[src/rtl/morse_pkg.sv]
// morse_pkg: shared types and the Morse lookup for morse_stream_decoder.
//   state_t       : decoder FSM states (IDLE / ACCUM / SPACE)
//   ASCII_*       : fixed output bytes
//   morse_lookup  : {len, code} -> ASCII. The first symbol is the MSB of the
//                   len-bit code (dot=0, dash=1). Digits 0-9 are decoded only
//                   when MORSE_DIGITS_EN is defined.
package morse_pkg;

    typedef enum logic [1:0] {
        IDLE  = 2'd0,
        ACCUM = 2'd1,
        SPACE = 2'd2
    } state_t;

    localparam logic [7:0] ASCII_SPACE   = 8'h20;
    localparam logic [7:0] ASCII_UNKNOWN = 8'h3F;

    // Code bits above len are always zero, so the key can be matched exactly.
    function automatic logic [7:0] morse_lookup(input logic [3:0]  len,
                                                input logic [6:0]  code,
                                                input int unsigned max_len);
        logic [7:0] ch;
        ch = ASCII_UNKNOWN;
        if (32'(len) <= max_len) begin
            case ({len, code})
                {4'd2, 7'b01}:    ch = 8'h41; // A
                {4'd4, 7'b1000}:  ch = 8'h42; // B
                {4'd4, 7'b1010}:  ch = 8'h43; // C
                {4'd3, 7'b100}:   ch = 8'h44; // D
                {4'd1, 7'b0}:     ch = 8'h45; // E
                {4'd4, 7'b0010}:  ch = 8'h46; // F
                {4'd3, 7'b110}:   ch = 8'h47; // G
                {4'd4, 7'b0000}:  ch = 8'h48; // H
                {4'd2, 7'b00}:    ch = 8'h49; // I
                {4'd4, 7'b0111}:  ch = 8'h4A; // J
                {4'd3, 7'b101}:   ch = 8'h4B; // K
                {4'd4, 7'b0100}:  ch = 8'h4C; // L
                {4'd2, 7'b11}:    ch = 8'h4D; // M
                {4'd2, 7'b10}:    ch = 8'h4E; // N
                {4'd3, 7'b111}:   ch = 8'h4F; // O
                {4'd4, 7'b0110}:  ch = 8'h50; // P
                {4'd4, 7'b1101}:  ch = 8'h51; // Q
                {4'd3, 7'b010}:   ch = 8'h52; // R
                {4'd3, 7'b000}:   ch = 8'h53; // S
                {4'd1, 7'b1}:     ch = 8'h54; // T
                {4'd3, 7'b001}:   ch = 8'h55; // U
                {4'd4, 7'b0001}:  ch = 8'h56; // V
                {4'd3, 7'b011}:   ch = 8'h57; // W
                {4'd4, 7'b1001}:  ch = 8'h58; // X
                {4'd4, 7'b1011}:  ch = 8'h59; // Y
                {4'd4, 7'b1100}:  ch = 8'h5A; // Z
`ifdef MORSE_DIGITS_EN
                {4'd5, 7'b11111}: ch = 8'h30;
                {4'd5, 7'b01111}: ch = 8'h31;
                {4'd5, 7'b00111}: ch = 8'h32;
                {4'd5, 7'b00011}: ch = 8'h33;
                {4'd5, 7'b00001}: ch = 8'h34;
                {4'd5, 7'b00000}: ch = 8'h35;
                {4'd5, 7'b10000}: ch = 8'h36;
                {4'd5, 7'b11000}: ch = 8'h37;
                {4'd5, 7'b11100}: ch = 8'h38;
                {4'd5, 7'b11110}: ch = 8'h39;
`endif
                default:          ch = ASCII_UNKNOWN;
            endcase
        end
        return ch;
    endfunction

endpackage

[src/rtl/morse_fifo.sv]
// morse_fifo: synchronous show-ahead FIFO.
//   push/push_data : write request (ignored when full unless popping too)
//   pop            : read request (ignored when empty)
//   pop_data       : head entry, 0 when empty
//   full/empty/count : occupancy
module morse_fifo #(
    parameter int unsigned FIFO_DEPTH = 8,
    parameter int unsigned WIDTH      = 8
) (
    input  logic                          clk,
    input  logic                          rst,
    input  logic                          push,
    input  logic [WIDTH-1:0]              push_data,
    input  logic                          pop,
    output logic [WIDTH-1:0]              pop_data,
    output logic                          full,
    output logic                          empty,
    output logic [$clog2(FIFO_DEPTH):0]   count
);
    localparam int unsigned AW = $clog2(FIFO_DEPTH);
    localparam int unsigned PW = AW + 1;

    logic [WIDTH-1:0] mem [FIFO_DEPTH];
    logic [PW-1:0]    wr_ptr;
    logic [PW-1:0]    rd_ptr;
    logic             rd_en;
    logic             wr_en;

    // A full FIFO still accepts a push when the head leaves in the same cycle.
    assign rd_en = pop & ~empty;
    assign wr_en = push & (~full | rd_en);

    assign count    = wr_ptr - rd_ptr;
    assign empty    = (wr_ptr == rd_ptr);
    assign full     = (count == PW'(FIFO_DEPTH));
    assign pop_data = empty ? '0 : mem[rd_ptr[AW-1:0]];

    // Pointers carry one extra wrap bit.
    always_ff @(posedge clk or negedge rst) begin
        if (!rst) begin
            wr_ptr <= '0;
            rd_ptr <= '0;
        end else begin
            if (wr_en) wr_ptr <= wr_ptr + PW'(1);
            if (rd_en) rd_ptr <= rd_ptr + PW'(1);
        end
    end

    // Storage
    always_ff @(posedge clk) begin
        if (wr_en) mem[wr_ptr[AW-1:0]] <= push_data;
    end

endmodule

[src/rtl/morse_stream_decoder.sv]
// morse_stream_decoder: Morse key inputs -> ASCII stream with valid/ready FIFO.
//   dot_inp/dash_inp/char_space_inp/word_space_inp : key levels, edge-detected
//   out_data/out_valid/out_ready : show-ahead output handshake
//   fifo_count : occupied FIFO entries
//   ovf        : sticky, a character was dropped on a full FIFO
//   sym_len    : symbols collected for the current character
// Build option: MORSE_DIGITS_EN adds digit decoding (needs MAX_LEN >= 5).
module morse_stream_decoder
    import morse_pkg::*;
#(
    parameter int unsigned MAX_LEN    = 5,
    parameter int unsigned FIFO_DEPTH = 8
) (
    input  logic                        clk,
    input  logic                        rst,
    input  logic                        dot_inp,
    input  logic                        dash_inp,
    input  logic                        char_space_inp,
    input  logic                        word_space_inp,
    output logic [7:0]                  out_data,
    output logic                        out_valid,
    input  logic                        out_ready,
    output logic [$clog2(FIFO_DEPTH):0] fifo_count,
    output logic                        ovf,
    output logic [2:0]                  sym_len
);
    localparam logic [3:0] LEN_SAT = 4'(MAX_LEN + 1);

`ifdef MORSE_DIGITS_EN
    if (MAX_LEN < 5) begin : g_digit_len_check
        $error("MORSE_DIGITS_EN requires MAX_LEN >= 5");
    end
`endif

    state_t               state;
    state_t               state_n;
    logic [MAX_LEN-1:0]   code;
    logic [MAX_LEN-1:0]   code_n;
    logic [3:0]           len;
    logic [3:0]           len_n;
    logic [7:0]           last_byte;
    logic [3:0]           keys;
    logic [3:0]           key_prev;
    logic [3:0]           key_ev;
    logic                 ev_word;
    logic                 ev_char;
    logic                 ev_sym;
    logic                 push_c;
    logic [7:0]           push_data_c;
    logic                 pop_c;
    logic                 full;
    logic                 empty;
    logic [7:0]           lookup_c;

    // Registered rising-edge events, bit order {word, char, dash, dot}.
    assign keys = {word_space_inp, char_space_inp, dash_inp, dot_inp};

    always_ff @(posedge clk or negedge rst) begin
        if (!rst) begin
            key_prev <= '0;
            key_ev   <= '0;
        end else begin
            key_prev <= keys;
            key_ev   <= keys & ~key_prev;
        end
    end

    // Priority word > char > symbol; dash beats dot through the shifted-in bit.
    assign ev_word  = key_ev[3];
    assign ev_char  = key_ev[2] & ~key_ev[3];
    assign ev_sym   = (key_ev[1] | key_ev[0]) & ~key_ev[3] & ~key_ev[2];
    assign lookup_c = morse_lookup(len, 7'(code), MAX_LEN);

    // State and accumulator registers
    always_ff @(posedge clk or negedge rst) begin
        if (!rst) begin
            state <= IDLE;
            code  <= '0;
            len   <= '0;
        end else begin
            state <= state_n;
            code  <= code_n;
            len   <= len_n;
        end
    end

    // Next state, accumulator update and FIFO push request
    always_comb begin
        state_n     = state;
        code_n      = code;
        len_n       = len;
        push_c      = 1'b0;
        push_data_c = ASCII_SPACE;
        case (state)
            IDLE: begin
                if (ev_word) begin
                    push_c = (last_byte != ASCII_SPACE);
                end else if (ev_sym) begin
                    code_n  = {code[MAX_LEN-2:0], key_ev[1]};
                    len_n   = 4'd1;
                    state_n = ACCUM;
                end
            end
            ACCUM: begin
                if (ev_word || ev_char) begin
                    push_c      = 1'b1;
                    push_data_c = lookup_c;
                    code_n      = '0;
                    len_n       = '0;
                    state_n     = ev_word ? SPACE : IDLE;
                end else if (ev_sym) begin
                    code_n = {code[MAX_LEN-2:0], key_ev[1]};
                    len_n  = (len == LEN_SAT) ? len : len + 4'd1;
                end
            end
            SPACE: begin
                push_c  = 1'b1;
                state_n = IDLE;
            end
            default: state_n = IDLE;
        endcase
    end

    // Last pushed byte suppresses repeated word spaces; ovf is sticky.
    always_ff @(posedge clk or negedge rst) begin
        if (!rst) begin
            last_byte <= ASCII_SPACE;
            ovf       <= 1'b0;
        end else begin
            if (push_c) last_byte <= push_data_c;
            if (push_c && full && !pop_c) ovf <= 1'b1;
        end
    end

    assign pop_c     = out_valid & out_ready;
    assign out_valid = ~empty;
    assign sym_len   = len[3] ? 3'd7 : len[2:0];

    morse_fifo #(
        .FIFO_DEPTH (FIFO_DEPTH),
        .WIDTH      (8)
    ) u_fifo (
        .clk       (clk),
        .rst       (rst),
        .push      (push_c),
        .push_data (push_data_c),
        .pop       (pop_c),
        .pop_data  (out_data),
        .full      (full),
        .empty     (empty),
        .count     (fifo_count)
    );

endmodule

[config.mk]
export PLATFORM = asap7
export DESIGN_NAME = morse_stream_decoder
export DESIGN_NICKNAME = d
export VERILOG_FILES = /design/src/rtl/morse_pkg.sv /design/src/rtl/morse_fifo.sv /design/src/rtl/morse_stream_decoder.sv
export SDC_FILE = /design/constraint.sdc
export NUM_CORES = 1
export LEC_CHECK = 0
export BUFFER_PORTS_ARGS = -buffer_cell BUFx3_ASAP7_75t_R
export CORE_ASPECT_RATIO = 0.9
export CORE_MARGIN = 1.2
export CORE_UTILIZATION = 39
export CORNER = TC
export CTS_CLUSTER_SIZE = 20
export DETAILED_ROUTE_END_ITERATION = 7
export SYNTH_ARGS = -nofsm -noshare
export SYNTH_HDL_FRONTEND = slang
export SYNTH_SLANG_ARGS = --single-unit
[constraint.sdc]
# times in ps, capacitances in fF
create_clock -name clk -period 760 [get_ports clk]
set_clock_uncertainty 5 [all_clocks]
set_input_delay 38 -clock clk [delete_from_list [all_inputs] [get_ports clk]]
set_output_delay 38 -clock clk [all_outputs]
set_load 0.5 [all_outputs]
[asap7_excerpts/config.mk]
# From asap7/config.mk (excerpt)
# The design's config.mk overrides what is set with ?=.
export DONT_USE_CELLS          = *x1p*_ASAP7* *xp*_ASAP7*
export DONT_USE_CELLS          += SDF* ICG*
export IO_PLACER_H             ?= M4
export IO_PLACER_V             ?= M5
export MIN_ROUTING_LAYER       ?= M2
export MIN_CLK_ROUTING_LAYER   ?= M4
export MAX_ROUTING_LAYER       ?= M7
[asap7_excerpts/tech.lef]
# From asap7/lef/asap7_tech_1x_201209.lef (excerpt)
LAYER M1
  TYPE ROUTING ;
  DIRECTION VERTICAL ;
  PITCH 0.036 ;
  WIDTH 0.018 ;
END M1
LAYER M2
  TYPE ROUTING ;
  DIRECTION HORIZONTAL ;
  WIDTH 0.018 ;
  PITCH 0.045 0.036 ;
END M2
LAYER M3
  TYPE ROUTING ;
  DIRECTION VERTICAL ;
  PITCH 0.036 ;
  WIDTH 0.018 ;
END M3
LAYER M4
  TYPE ROUTING ;
  DIRECTION HORIZONTAL ;
  PITCH 0.048 ;
  WIDTH 0.024 ;
END M4
LAYER M5
  TYPE ROUTING ;
  DIRECTION VERTICAL ;
  PITCH 0.048 ;
  WIDTH 0.024 ;
END M5
LAYER M6
  TYPE ROUTING ;
  DIRECTION HORIZONTAL ;
  PITCH 0.064 ;
  WIDTH 0.032 ;
END M6
LAYER M7
  TYPE ROUTING ;
  DIRECTION VERTICAL ;
  PITCH 0.064 ;
  WIDTH 0.032 ;
  TYPE ROUTING ;
  DIRECTION VERTICAL ;
END M7
# From asap7/lef/asap7sc7p5t_28_R_1x_220121a.lef (excerpt)
SITE asap7sc7p5t
  CLASS CORE ;
  SIZE 0.054 BY 0.270 ;
END asap7sc7p5t
[asap7_excerpts/setRC.tcl]
# From asap7/setRC.tcl (excerpt)
# Resistance in kohm and capacitance in fF, per um of wire. Final timing uses extracted values instead.
set_layer_rc -layer M2 -resistance 4.62311E-02 -capacitance 1.84542E-01
set_layer_rc -layer M3 -resistance 3.63251E-02 -capacitance 1.53955E-01
set_layer_rc -layer M4 -resistance 2.03083E-02 -capacitance 1.89434E-01
set_layer_rc -layer M5 -resistance 1.93005E-02 -capacitance 1.71593E-01
set_layer_rc -layer M6 -resistance 1.18619E-02 -capacitance 1.76146E-01
set_layer_rc -layer M7 -resistance 1.25311E-02 -capacitance 1.47030E-01
set_wire_rc -signal -resistance 3.23151E-02 -capacitance 1.73323E-01
set_wire_rc -clock -resistance 5.13971E-02 -capacitance 1.44549E-01
[asap7_excerpts/cells.lib]
/* Parts of the Liberty data used for synthesis and timing (excerpt, values as in the source).
   Cells: for some kinds of gate, the type with the most total area after synthesis (run 1). Some
   cells of the worst setup path after layout (run 1) are included. Some of that path's arcs have
   their delay table, with only the index points near the path's slews and loads. Where several
   tables fit an arc's edges, the slowest sets its delay; tables that set no delay on this path are
   left out. Units and nominal conditions, the same in each file, are given once. Everything else is
   left out. */
/* asap7/lib/NLDM/asap7sc7p5t_INVBUF_RVT_TT_nldm_220122.lib.gz */
library (asap7sc7p5t_INVBUF_RVT_TT_nldm_211120) {
  delay_model : table_lookup;
  capacitive_load_unit (1,ff);
  leakage_power_unit : "1pW";
  time_unit : "1ps";
  voltage_unit : "1V";
  nom_temperature : 25;
  nom_voltage : 0.7;
  operating_conditions (PVT_0P7V_25C) {
    process : 1;
    temperature : 25;
    voltage : 0.7;
  }
  lu_table_template (delay_template_7x7_x1) {
    variable_1 : input_net_transition;
    variable_2 : total_output_net_capacitance;
  }
  cell (INVx1_ASAP7_75t_R) {
    area : 0.04374;
    pin (Y) {
      direction : output;
      function : "!A";
      max_capacitance : 46.08;
      timing () {
        related_pin : "A";
        timing_sense : negative_unate;
        timing_type : combinational;
        cell_fall (delay_template_7x7_x1) {
          index_1 ("40, 80");
          index_2 ("0.72, 1.44");
          values ( \
            "13.269, 17.8226", \
            "17.3575, 23.7179" \
          );
        }
      }
    }
    pin (A) {
      direction : input;
      capacitance : 0.619928;
    }
  }
}
/* asap7/lib/NLDM/asap7sc7p5t_OA_RVT_TT_nldm_211120.lib.gz */
library (asap7sc7p5t_OA_RVT_TT_nldm_211120) {
  cell (OAI22x1_ASAP7_75t_R) {
    area : 0.1458;
    leakage_power () {
      value : 175.944;
    }
    pin (Y) {
      direction : output;
      function : "(!A1 * !A2) + (!B1 * !B2)";
      max_capacitance : 46.08;
    }
    pin (A1) {
      direction : input;
      capacitance : 1.07027;
    }
    pin (A2) {
      direction : input;
      capacitance : 1.2082;
    }
    pin (B1) {
      direction : input;
      capacitance : 0.978748;
    }
    pin (B2) {
      direction : input;
      capacitance : 1.12179;
    }
  }
}
/* asap7/lib/NLDM/asap7sc7p5t_SEQ_RVT_TT_nldm_220123.lib */
library (asap7sc7p5t_SEQ_RVT_TT_nldm_220123) {
  lu_table_template (delay_template_7x7) {
    variable_1 : input_net_transition;
    variable_2 : total_output_net_capacitance;
  }
  cell (DFFASRHQNx1_ASAP7_75t_R) {
    area : 0.37908;
    pin (QN) {
      direction : output;
      function : "IQN";
      max_capacitance : 46.08;
      timing () {
        related_pin : "CLK";
        timing_sense : non_unate;
        timing_type : rising_edge;
        cell_fall (delay_template_7x7) {
          index_1 ("10, 20, 40");
          index_2 ("5.76, 11.52, 23.04");
          values ( \
            "82.3745, 103.994, 142.767", \
            "85.7377, 107.359, 146.133", \
            "91.4094, 113.046, 151.79" \
          );
        }
      }
    }
    pin (CLK) {
      direction : input;
      capacitance : 0.462899;
    }
    pin (D) {
      direction : input;
      capacitance : 0.561679;
    }
    pin (RESETN) {
      direction : input;
      capacitance : 0.73979;
    }
    pin (SETN) {
      direction : input;
      capacitance : 1.07945;
    }
    ff (IQN,IQNN) {
      clear : "!SETN";
      clocked_on : "CLK";
      next_state : "!D";
      preset : "!RESETN";
    }
  }
  cell (DFFHQNx1_ASAP7_75t_R) {
    area : 0.2916;
    leakage_power () {
      value : 229.737;
    }
    pin (QN) {
      direction : output;
      function : "IQN";
      max_capacitance : 46.08;
    }
    pin (CLK) {
      direction : input;
      capacitance : 0.474736;
    }
    pin (D) {
      direction : input;
      capacitance : 0.558822;
    }
    ff (IQN,IQNN) {
      clocked_on : "CLK";
      next_state : "!D";
    }
  }
}
/* asap7/lib/NLDM/asap7sc7p5t_SIMPLE_RVT_TT_nldm_211120.lib.gz */
library (asap7sc7p5t_SIMPLE_RVT_TT_nldm_211120) {
  lu_table_template (delay_template_7x7_x1) {
    variable_1 : input_net_transition;
    variable_2 : total_output_net_capacitance;
  }
  cell (AND4x1_ASAP7_75t_R) {
    area : 0.10206;
    pin (Y) {
      direction : output;
      function : "(A * B * C * D)";
      max_capacitance : 46.08;
      timing () {
        related_pin : "A";
        timing_sense : positive_unate;
        timing_type : combinational;
        cell_fall (delay_template_7x7_x1) {
          index_1 ("5, 10, 20");
          index_2 ("1.44, 2.88, 5.76");
          values ( \
            "16.6808, 21.5421, 30.9538", \
            "18.5594, 23.438, 32.8381", \
            "21.9244, 26.8142, 36.2193" \
          );
        }
      }
    }
    pin (A) {
      direction : input;
      capacitance : 0.59462;
    }
    pin (B) {
      direction : input;
      capacitance : 0.552521;
    }
    pin (C) {
      direction : input;
      capacitance : 0.549304;
    }
    pin (D) {
      direction : input;
      capacitance : 0.567779;
    }
  }
  cell (FAx1_ASAP7_75t_R) {
    area : 0.20412;
    pin (CON) {
      direction : output;
      function : "(!A * !B) + (!A * !CI) + (!B * !CI)";
      max_capacitance : 46.08;
    }
    pin (SN) {
      direction : output;
      function : "(A * B * !CI) + (A * !B * CI) + (!A * B * CI) + (!A * !B * !CI)";
      max_capacitance : 46.08;
      timing () {
        related_pin : "A";
        timing_sense : positive_unate;
        timing_type : combinational;
        when : "(!B * CI)";
        cell_rise (delay_template_7x7_x1) {
          index_1 ("10, 20, 40, 80");
          index_2 ("1.44, 2.88");
          values ( \
            "49.2783, 74.8086", \
            "51.7183, 77.3553", \
            "56.042, 81.7911", \
            "63.6229, 90.1215" \
          );
        }
      }
    }
    pin (A) {
      direction : input;
      capacitance : 1.82696;
    }
    pin (B) {
      direction : input;
      capacitance : 1.99671;
    }
    pin (CI) {
      direction : input;
      capacitance : 1.49446;
    }
  }
  cell (NAND2x1_ASAP7_75t_R) {
    area : 0.08748;
    leakage_power () {
      value : 91.2355;
    }
    pin (Y) {
      direction : output;
      function : "(!A) + (!B)";
      max_capacitance : 46.08;
    }
    pin (A) {
      direction : input;
      capacitance : 0.990183;
    }
    pin (B) {
      direction : input;
      capacitance : 0.990331;
    }
  }
  cell (NOR2x1_ASAP7_75t_R) {
    area : 0.08748;
    pin (Y) {
      direction : output;
      function : "(!A * !B)";
      max_capacitance : 46.08;
      timing () {
        related_pin : "A";
        timing_sense : negative_unate;
        timing_type : combinational;
        cell_rise (delay_template_7x7_x1) {
          index_1 ("10, 20, 40");
          index_2 ("5.76, 11.52, 23.04");
          values ( \
            "30.8605, 53.2708, 98.0424", \
            "33.688, 56.1423, 100.93", \
            "39.1046, 61.6119, 106.296" \
          );
        }
      }
    }
    pin (A) {
      direction : input;
      capacitance : 1.00136;
    }
    pin (B) {
      direction : input;
      capacitance : 1.01718;
    }
  }
}
======== The excerpt's cells in the synthesized netlist (run 1) ========
cells by type
  library cell                   number  total area (µm²)
  DFFHQNx1                       56      16.330
  DFFASRHQNx1                    35      13.268
  OAI22x1                        36      5.249
  NAND2x1                        55      4.811
  INVx1                          60      2.624
  NOR2x1                         26      2.274
  AND4x1                         18      1.837
  FAx1                           2       0.408
  types not in the excerpt (37)  245     25.661
  all cells                      533     72.463

======== Worst setup path after layout (run 1), arc by arc ========
With extracted wires. A load is pins plus wire; the timer also models wire resistance, so a delay can differ from the table's value at that load.
start of the path
  path type ............................... reg-to-reg
  clock arrival at the launching flip-flop .. 64.5 ps
arcs
  library cell  arc        edges         input wire delay (ps)  slew at the input (ps)  output load (fF)  arc delay (ps)
  DFFASRHQNx1   CLK to QN  rise to fall  0.0                    26.3                    10.92             106.2
  INVx1         A to Y     fall to rise  0.6                    94.1                    10.82             79.3
  FAx1          B to CON   rise to fall  1.0                    113.5                   0.86              39.8
  INVx1         A to Y     fall to rise  0.1                    43.8                    1.85              23.6
  FAx1          A to SN    rise to rise  0.1                    27.7                    1.65              56.9
  INVx1         A to Y     rise to fall  0.1                    67.5                    0.63              15.4
  AND4x1        A to Y     fall to fall  0.0                    17.6                    2.37              24.2
  NOR2x1        A to Y     fall to rise  0.2                    20.0                    6.64              36.8
  AND3x1        B to Y     rise to rise  0.3                    63.9                    14.11             87.8
  NAND2x1       B to Y     rise to fall  2.7                    135.2                   4.35              44.0
  OAI22x1       B1 to Y    fall to rise  0.3                    58.7                    0.76              23.0
end of the path
  arrival ................................. 606.9 ps
  required time ........................... 804.1 ps
  path slack .............................. 197.2 ps

==> results of run 1 <==
[cells by family after synthesis]
group | Yosys count
XOR/XNOR | 10
adder cells (fa/ha/maj) | 2
flip-flops | 91
other | 2
buffers and inverters | 100
AND/OR/NAND/NOR | 191
AO/OA/AOI/OAI | 137
[cells in the final DEF (no fill, tap or decap), types with 11 or more instances in the layout]
cell type     n
INVx1        60
DFFHQNx1     56
NAND2x1      55
OAI22x1      36
DFFASRHQNx1  35
TIEHIx1      35
OA211x2      33
AND3x1       31
AO21x1       30
NOR2x1       26
OR3x1        24
BUFx3        23
BUFx2        20
AND4x1       18
AND2x2       16
AOI21x1      11
[layout make-up]
| class | instances | area share (%) |
|---|---|---|
| Multi-Input combinational cell | 340 | 46.7 |
| Inverter | 62 | 3.51 |
| Clock inverter | 3 | 0.336 |
| Clock buffer | 13 | 1.77 |
| Sequential cell | 91 | 37.9 |
| Tie cell | 36 | 2.02 |
| Tap cell | 94 | 3.51 |
| Timing Repair Buffer | 41 | 4.26 |
[stage by stage]
step / hold slack [ps] / power, mW / std cells / utilization (%)
after floorplan: 6.33 / 0.646 / 567 / -
after global placement: 37.7 / 0.704 / 646 / 41.4
after detailed placement: 37.8 / 0.707 / 646 / 41.4
after CTS: 0.392 / 0.786 / 679 / 43.0
after global routing: 9.68 / 0.816 / 680 / 43.0
final: 14.5 / 0.784 / 680 / 43.0
[worst max-delay path, cell delays in order, from the launching register on]
cell and delay [ps]:
DFFASRHQNx1 106, INVx1 79, FAx1 40, INVx1 24, FAx1 57, INVx1 15
AND4x1 24, NOR2x1 37, AND3x1 88, NAND2x1 44, OAI22x1 23
[sequential cells by signal, summed over array words and instances (netlist names)]
register       flops
code               5
key_ev             4
key_prev           4
last_byte          7
len                4
ovf                1
state              2
u_fifo.mem        56
u_fifo.rd_ptr      4
u_fifo.wr_ptr      4
[layer usage]
metal  track usage (%)  up-vias  part of all wire, %
M1                   -     1912                    -
M5                1.24        0                  1.1
M6                   0        0                    0
M3                12.2      319                   45
M4                1.96       18                  9.8
M7                   0        -                    0
M2                18.1     2801                   44
[path summary, 6_finish.rpt]
check,slack (ps),to,start,depth (start not counted)
min in group clk,15,key_prev[0]$_DFF_PN0_,dot_inp,4
max reg2reg,197,u_fifo.mem[7][2]$_DFFE_PP_,u_fifo.rd_ptr[1]$_DFFE_PN0P_,10
max,197,u_fifo.mem[7][2]$_DFFE_PP_,u_fifo.rd_ptr[1]$_DFFE_PN0P_,10
min reg2reg,47,u_fifo.mem[3][4]$_DFFE_PP_,u_fifo.mem[3][4]$_DFFE_PP_,1
max in group asynchronous,663,u_fifo.wr_ptr[1]$_DFFE_PN0P_,rst,5
min,14,last_byte[5]$_DFFE_PN1P_,rst,5
[report_power, final]
part	switching [mW]	total, mW	internal [mW]
sequential	0.0691	0.306	0.236
combinational	0.201	0.397	0.196
clock	0.0476	0.0814	0.0338
total	0.318	0.784	0.467
==> impl_metrics.toml, run 1 <==
[synth]
synth_top_cell_area_share_pct = 22.5
synth_area_leaders = "DFFHQNx1 (23%), DFFASRHQNx1 (18%), OAI22x1 (7.2%)"
synth_area_per_cell_um2 = 0.136
ys_warn_count = 1
syn_area_um2 = 72.5
ys_top_cells_by_count = "INVx1 (60), DFFHQNx1 (56), NAND2x1 (55), OAI22x1 (36), DFFASRHQNx1 (35)"
synth_cell_types = 45
yosys.area_share.simple_pct = 24.6
yosysSeqAreaShare_pct = 40.8
synth_xor_xnor_area_share_pct = 2.21
yosys_most_used_dff = "DFFHQNx1"
synth_fa_ha_area_share_pct = 0.563
synth_most_common_cell = "INVx1"
synthArstFlopShare_pct = 38.5
yosysTopAreaCell = "DFFHQNx1"
synth_compound_area_share_pct = 22.9
synthCells = 533
synth_comb_area_leader = "simple AND/OR/NAND/NOR gates"
synth.ff_latch_count = 91

[sta]
timing.final.ws_setup_ps = 197
fin_crit_sh_pct = 74.1
fin_crit_ps = 563
finalHoldViolCount = 0
max_slew.worst_pin.slew_ps = 194
slew_violations = 0
rsz0062_at_grt = "no"
fmax_mhz = 1780
setup_viol = 0
slew_headroom_pct = 39.5
fin_setup_tns_ps = 0

[outcome]
outcome = "complete, no violations"

[job]
max_cap_viol_count = 0

[power_and_ir_drop]
irDropWorstVdd_v = 0.00271
powerDensity_nw_per_um2 = 10000
p_leak_nw = 56.6

[drt]
drt-m2-wl_um = 632
vias = 5050
via_per_inst = 7.43
wl_per_cell_um = 2.10
drt_iter0_markers = 139
route.m3.wl_um = 636
routed-wl-m4_um = 140
first_pass_iters = 3
antenna_left = 0
routed_wl_um = 1430
drc = 0

[cts]
postCtsSetupBuffers = 0
root_buffer = "BUFx4"
ctsResizeCount = 0
clk_latency_ps = 65
tritoncts = "done"
ctsLongestPathBuffers = 2
cts_htree_levels = 3
cts_buffers = 9
hold_buffers = 17
clk_pin_slew_ps = 26
clock_sinks = 91

[placement]
portBuffers = 22
dpl_cell_area_um2 = 75.1
hpwl_um = 1020
gp_congestion = 0.560
place_ws_ps = 210

[global_routing]
grt_overflow = 0
grtUsageTotal_pct = 6.88
grt_max_degree = 57
first_global_vias = 4398
grt_pass1_wl_um = 2250

[floorplan]
die_area_um2 = 257
die_w_um = 16.8
initial_core_util_pct = 39.9
num_io_pins = 24
coreArea_um2 = 182
die_y_um = 15.3
fp-row-count = 47

[cells_and_area]
nFillCells = 887
drive_gt1_share_pct = 23.5
diodes = 0
syn_to_final_growth_pct = 7.79
seq_area_um2 = 29.6
final_nets = 590
design_area_um2 = 78.1
multi_input_area_um2 = 36.5

[min_path]
worstHoldPathType = "primary input to async pin"

[worst_setup_path]
critPathKind = "flop to flop"
critPathCaptureType = "flop"
crit_path_max_fanout = 17
startpoint_type = "flop"
crit_required_ps = 804
worstPathArrival_ps = 607
(Power assumes the default switching activity.)
==> run 2: changes to the inputs <==
==> constraint.sdc (replaced) <==
# times in ps, capacitances in fF
create_clock -name clk -period 559 [get_ports clk]
set_clock_uncertainty 5 [all_clocks]
set_input_delay 27.95 -clock clk [delete_from_list [all_inputs] [get_ports clk]]
set_output_delay 27.95 -clock clk [all_outputs]
set_load 0.5 [all_outputs]
==> run 2 against run 1 <==
  * Maximum frequency increased by 16%
  * Via count decreased by 3.0%
  * Critical path depth unchanged
  * Wire length decreased by 4.7%
  * Global-route usage decreased by 0.26 points
  * Power increased by 37%
  * Core utilization increased by 0.26 points
  * Clock-buffer cell count increased by 1
  * Highest routed layer unchanged
==> impl_metrics.toml, run 2 (synthesized netlist as in run 1, its figures left out) <==
[cts]
root_buffer = "BUFx4"
clock_sinks = 91
ctsLongestPathBuffers = 2
tritoncts = "done"
cts_buffers = 9
clk_latency_ps = 66
clk_pin_slew_ps = 28
cts_htree_levels = 3

[sta]
fmax_mhz = 2060
finalHoldViolCount = 0
slew_violations = 0
fin_crit_sh_pct = 86.8
slew_headroom_pct = 41.6
timing.final.ws_setup_ps = 73.9
fin_setup_tns_ps = 0
rsz0062_at_grt = "no"
fin_crit_ps = 485
setup_viol = 0
max_slew.worst_pin.slew_ps = 187

[placement]
place_ws_ps = 81.8
gp_congestion = 0.543
portBuffers = 22
hpwl_um = 987

[power_and_ir_drop]
p_sw_mw = 0.427
switching_share_pct = 39.6
power_frac_comb_pct = 50.9
p_seq_share_pct = 37.4
power_mw = 1.08
p_int_mw = 0.651
powerDensity_nw_per_um2 = 13700
irDropWorstVdd_v = 0.00362
p_leak_nw = 57.3
p_clk_share_pct = 11.6

[drt]
routed_wl_um = 1360
drc = 0
drt-m2-wl_um = 597
antenna_left = 0
wl_per_cell_um = 1.99
routed-wl-m4_um = 107
vias = 4897
via_per_inst = 7.18
first_pass_iters = 3
route.m3.wl_um = 637
drt_iter0_markers = 158

[worst_setup_path]
crit_path_max_fanout = 13
crit_required_ps = 604
critPathCaptureType = "flop"
critPathKind = "flop to flop"
startpoint_type = "flop"
worstPathArrival_ps = 530

[job]
max_cap_viol_count = 0

[cells_and_area]
diodes = 0
drive_gt1_share_pct = 23.8
final_nets = 592
syn_to_final_growth_pct = 8.43
largest_reg_flops = 56
layout_commonest_cell = "INVx1"
final_cell_mix = "INVx1 (60), DFFHQNx1 (56), NAND2x1 (55)"

[global_routing]
grt_max_degree = 57
grt_overflow = 0
grt_pass1_wl_um = 2200
grtUsageTotal_pct = 6.62
first_global_vias = 4442

[floorplan]
die_y_um = 15.3
coreArea_um2 = 182
fp-row-count = 47
num_io_pins = 24
initial_core_util_pct = 39.9
die_area_um2 = 257
die_w_um = 16.8

[min_path]
worstHoldPathType = "primary input to flop"

[outcome]
outcome = "complete, no violations"
-- run 2: cell count changes in the layout (fill, tap and decap cells not counted) --
| cell | before | now |
|---|---|---|
| BUFx10 | 1 | 0 |
| BUFx2 | 20 | 18 |
| INVx4 | 0 | 1 |
| INVx6 | 1 | 0 |
| INVx5 | 0 | 1 |
| BUFx24 | 0 | 1 |
| INVx3 | 2 | 0 |
| BUFx4 | 9 | 10 |
| BUFx3 | 23 | 27 |
-- run 2: power groups by stage --
stage / sequential [mW] / combinational (mW) / clock, mW
floorplan: 0.385 / 0.493 / 0
global placement: 0.411 / 0.546 / 0
detailed placement: 0.413 / 0.549 / 0
CTS: 0.404 / 0.553 / 0.127
global route: 0.410 / 0.582 / 0.132
finish: 0.403 / 0.549 / 0.125
-- run 2: final timing paths --
path | from | endpoint | slack [ps] | depth (start not counted)
min in group asynchronous | rst | len[3]$_DFFE_PN0P_ | 10 | 3
worst min register to register | u_fifo.mem[7][1]$_DFFE_PP_ | u_fifo.mem[7][1]$_DFFE_PP_ | 47 | 1
max in group asynchronous | rst | last_byte[5]$_DFFE_PN1P_ | 466 | 3
worst max-delay path | u_fifo.wr_ptr[0]$_DFFE_PN0P_ | u_fifo.mem[7][4]$_DFFE_PP_ | 74 | 10
worst min-delay path | dash_inp | key_prev[1]$_DFF_PN0_ | 5 | 4
worst max register to register | u_fifo.wr_ptr[0]$_DFFE_PN0P_ | u_fifo.mem[7][4]$_DFFE_PP_ | 74 | 10
-- run 2: what timing repair did --
item | CTS | global route
hold endpoints to repair | 44 | 1
gates resized for setup | 0 | 0
setup buffers | 0 | 0
setup endpoints to repair | 0 | 0
hold buffers | 15 | 1
-- run 2: layer usage --
layer,up-vias,GRT usage (%),part of all wire [%]
M7,-,0,0
M6,0,0,0
M5,0,1.47,1.4
M4,18,1.94,7.9
M3,206,12.6,47
M2,2757,16.3,44
M1,1916,-,-
-- run 2: metrics by stage --
stage | hold slack (ps) | instances | utilization, % | area (µm²)
3_5_place_dp | 27.7 | 650 | 41.6 | 75.5
6_report | 5.41 | 682 | 43.3 | 78.6
2_1_floorplan | -3.72 | 567 | - | 73.9
4_1_cts | 1.81 | 681 | 43.2 | 78.5
3_3_place_gp | 27.7 | 650 | 41.6 | 75.5
5_1_grt | 0.00762 | 682 | 43.3 | 78.6
-- run 2: critical path, cell delays in order, from the launching register on --
cell and delay (ps):
DFFASRHQNx1 92, AND2x2 39, FAx1 22, INVx1 21, FAx1 53, INVx1 15
AND4x1 24, NOR2x1 35, AND3x1 89, NAND2x1 46, OAI22x1 24
-- run 2: cell type report --
type                       count  area, µm²
clock buffer                  14       1.72
multi-input combinational    340       36.5
timing repair buffer          43       3.53
inverter                      62       2.74
clock inverter                 2      0.190
sequential                    91       29.6
tap                           94       2.74
tie                           36       1.57
fill                         897        103
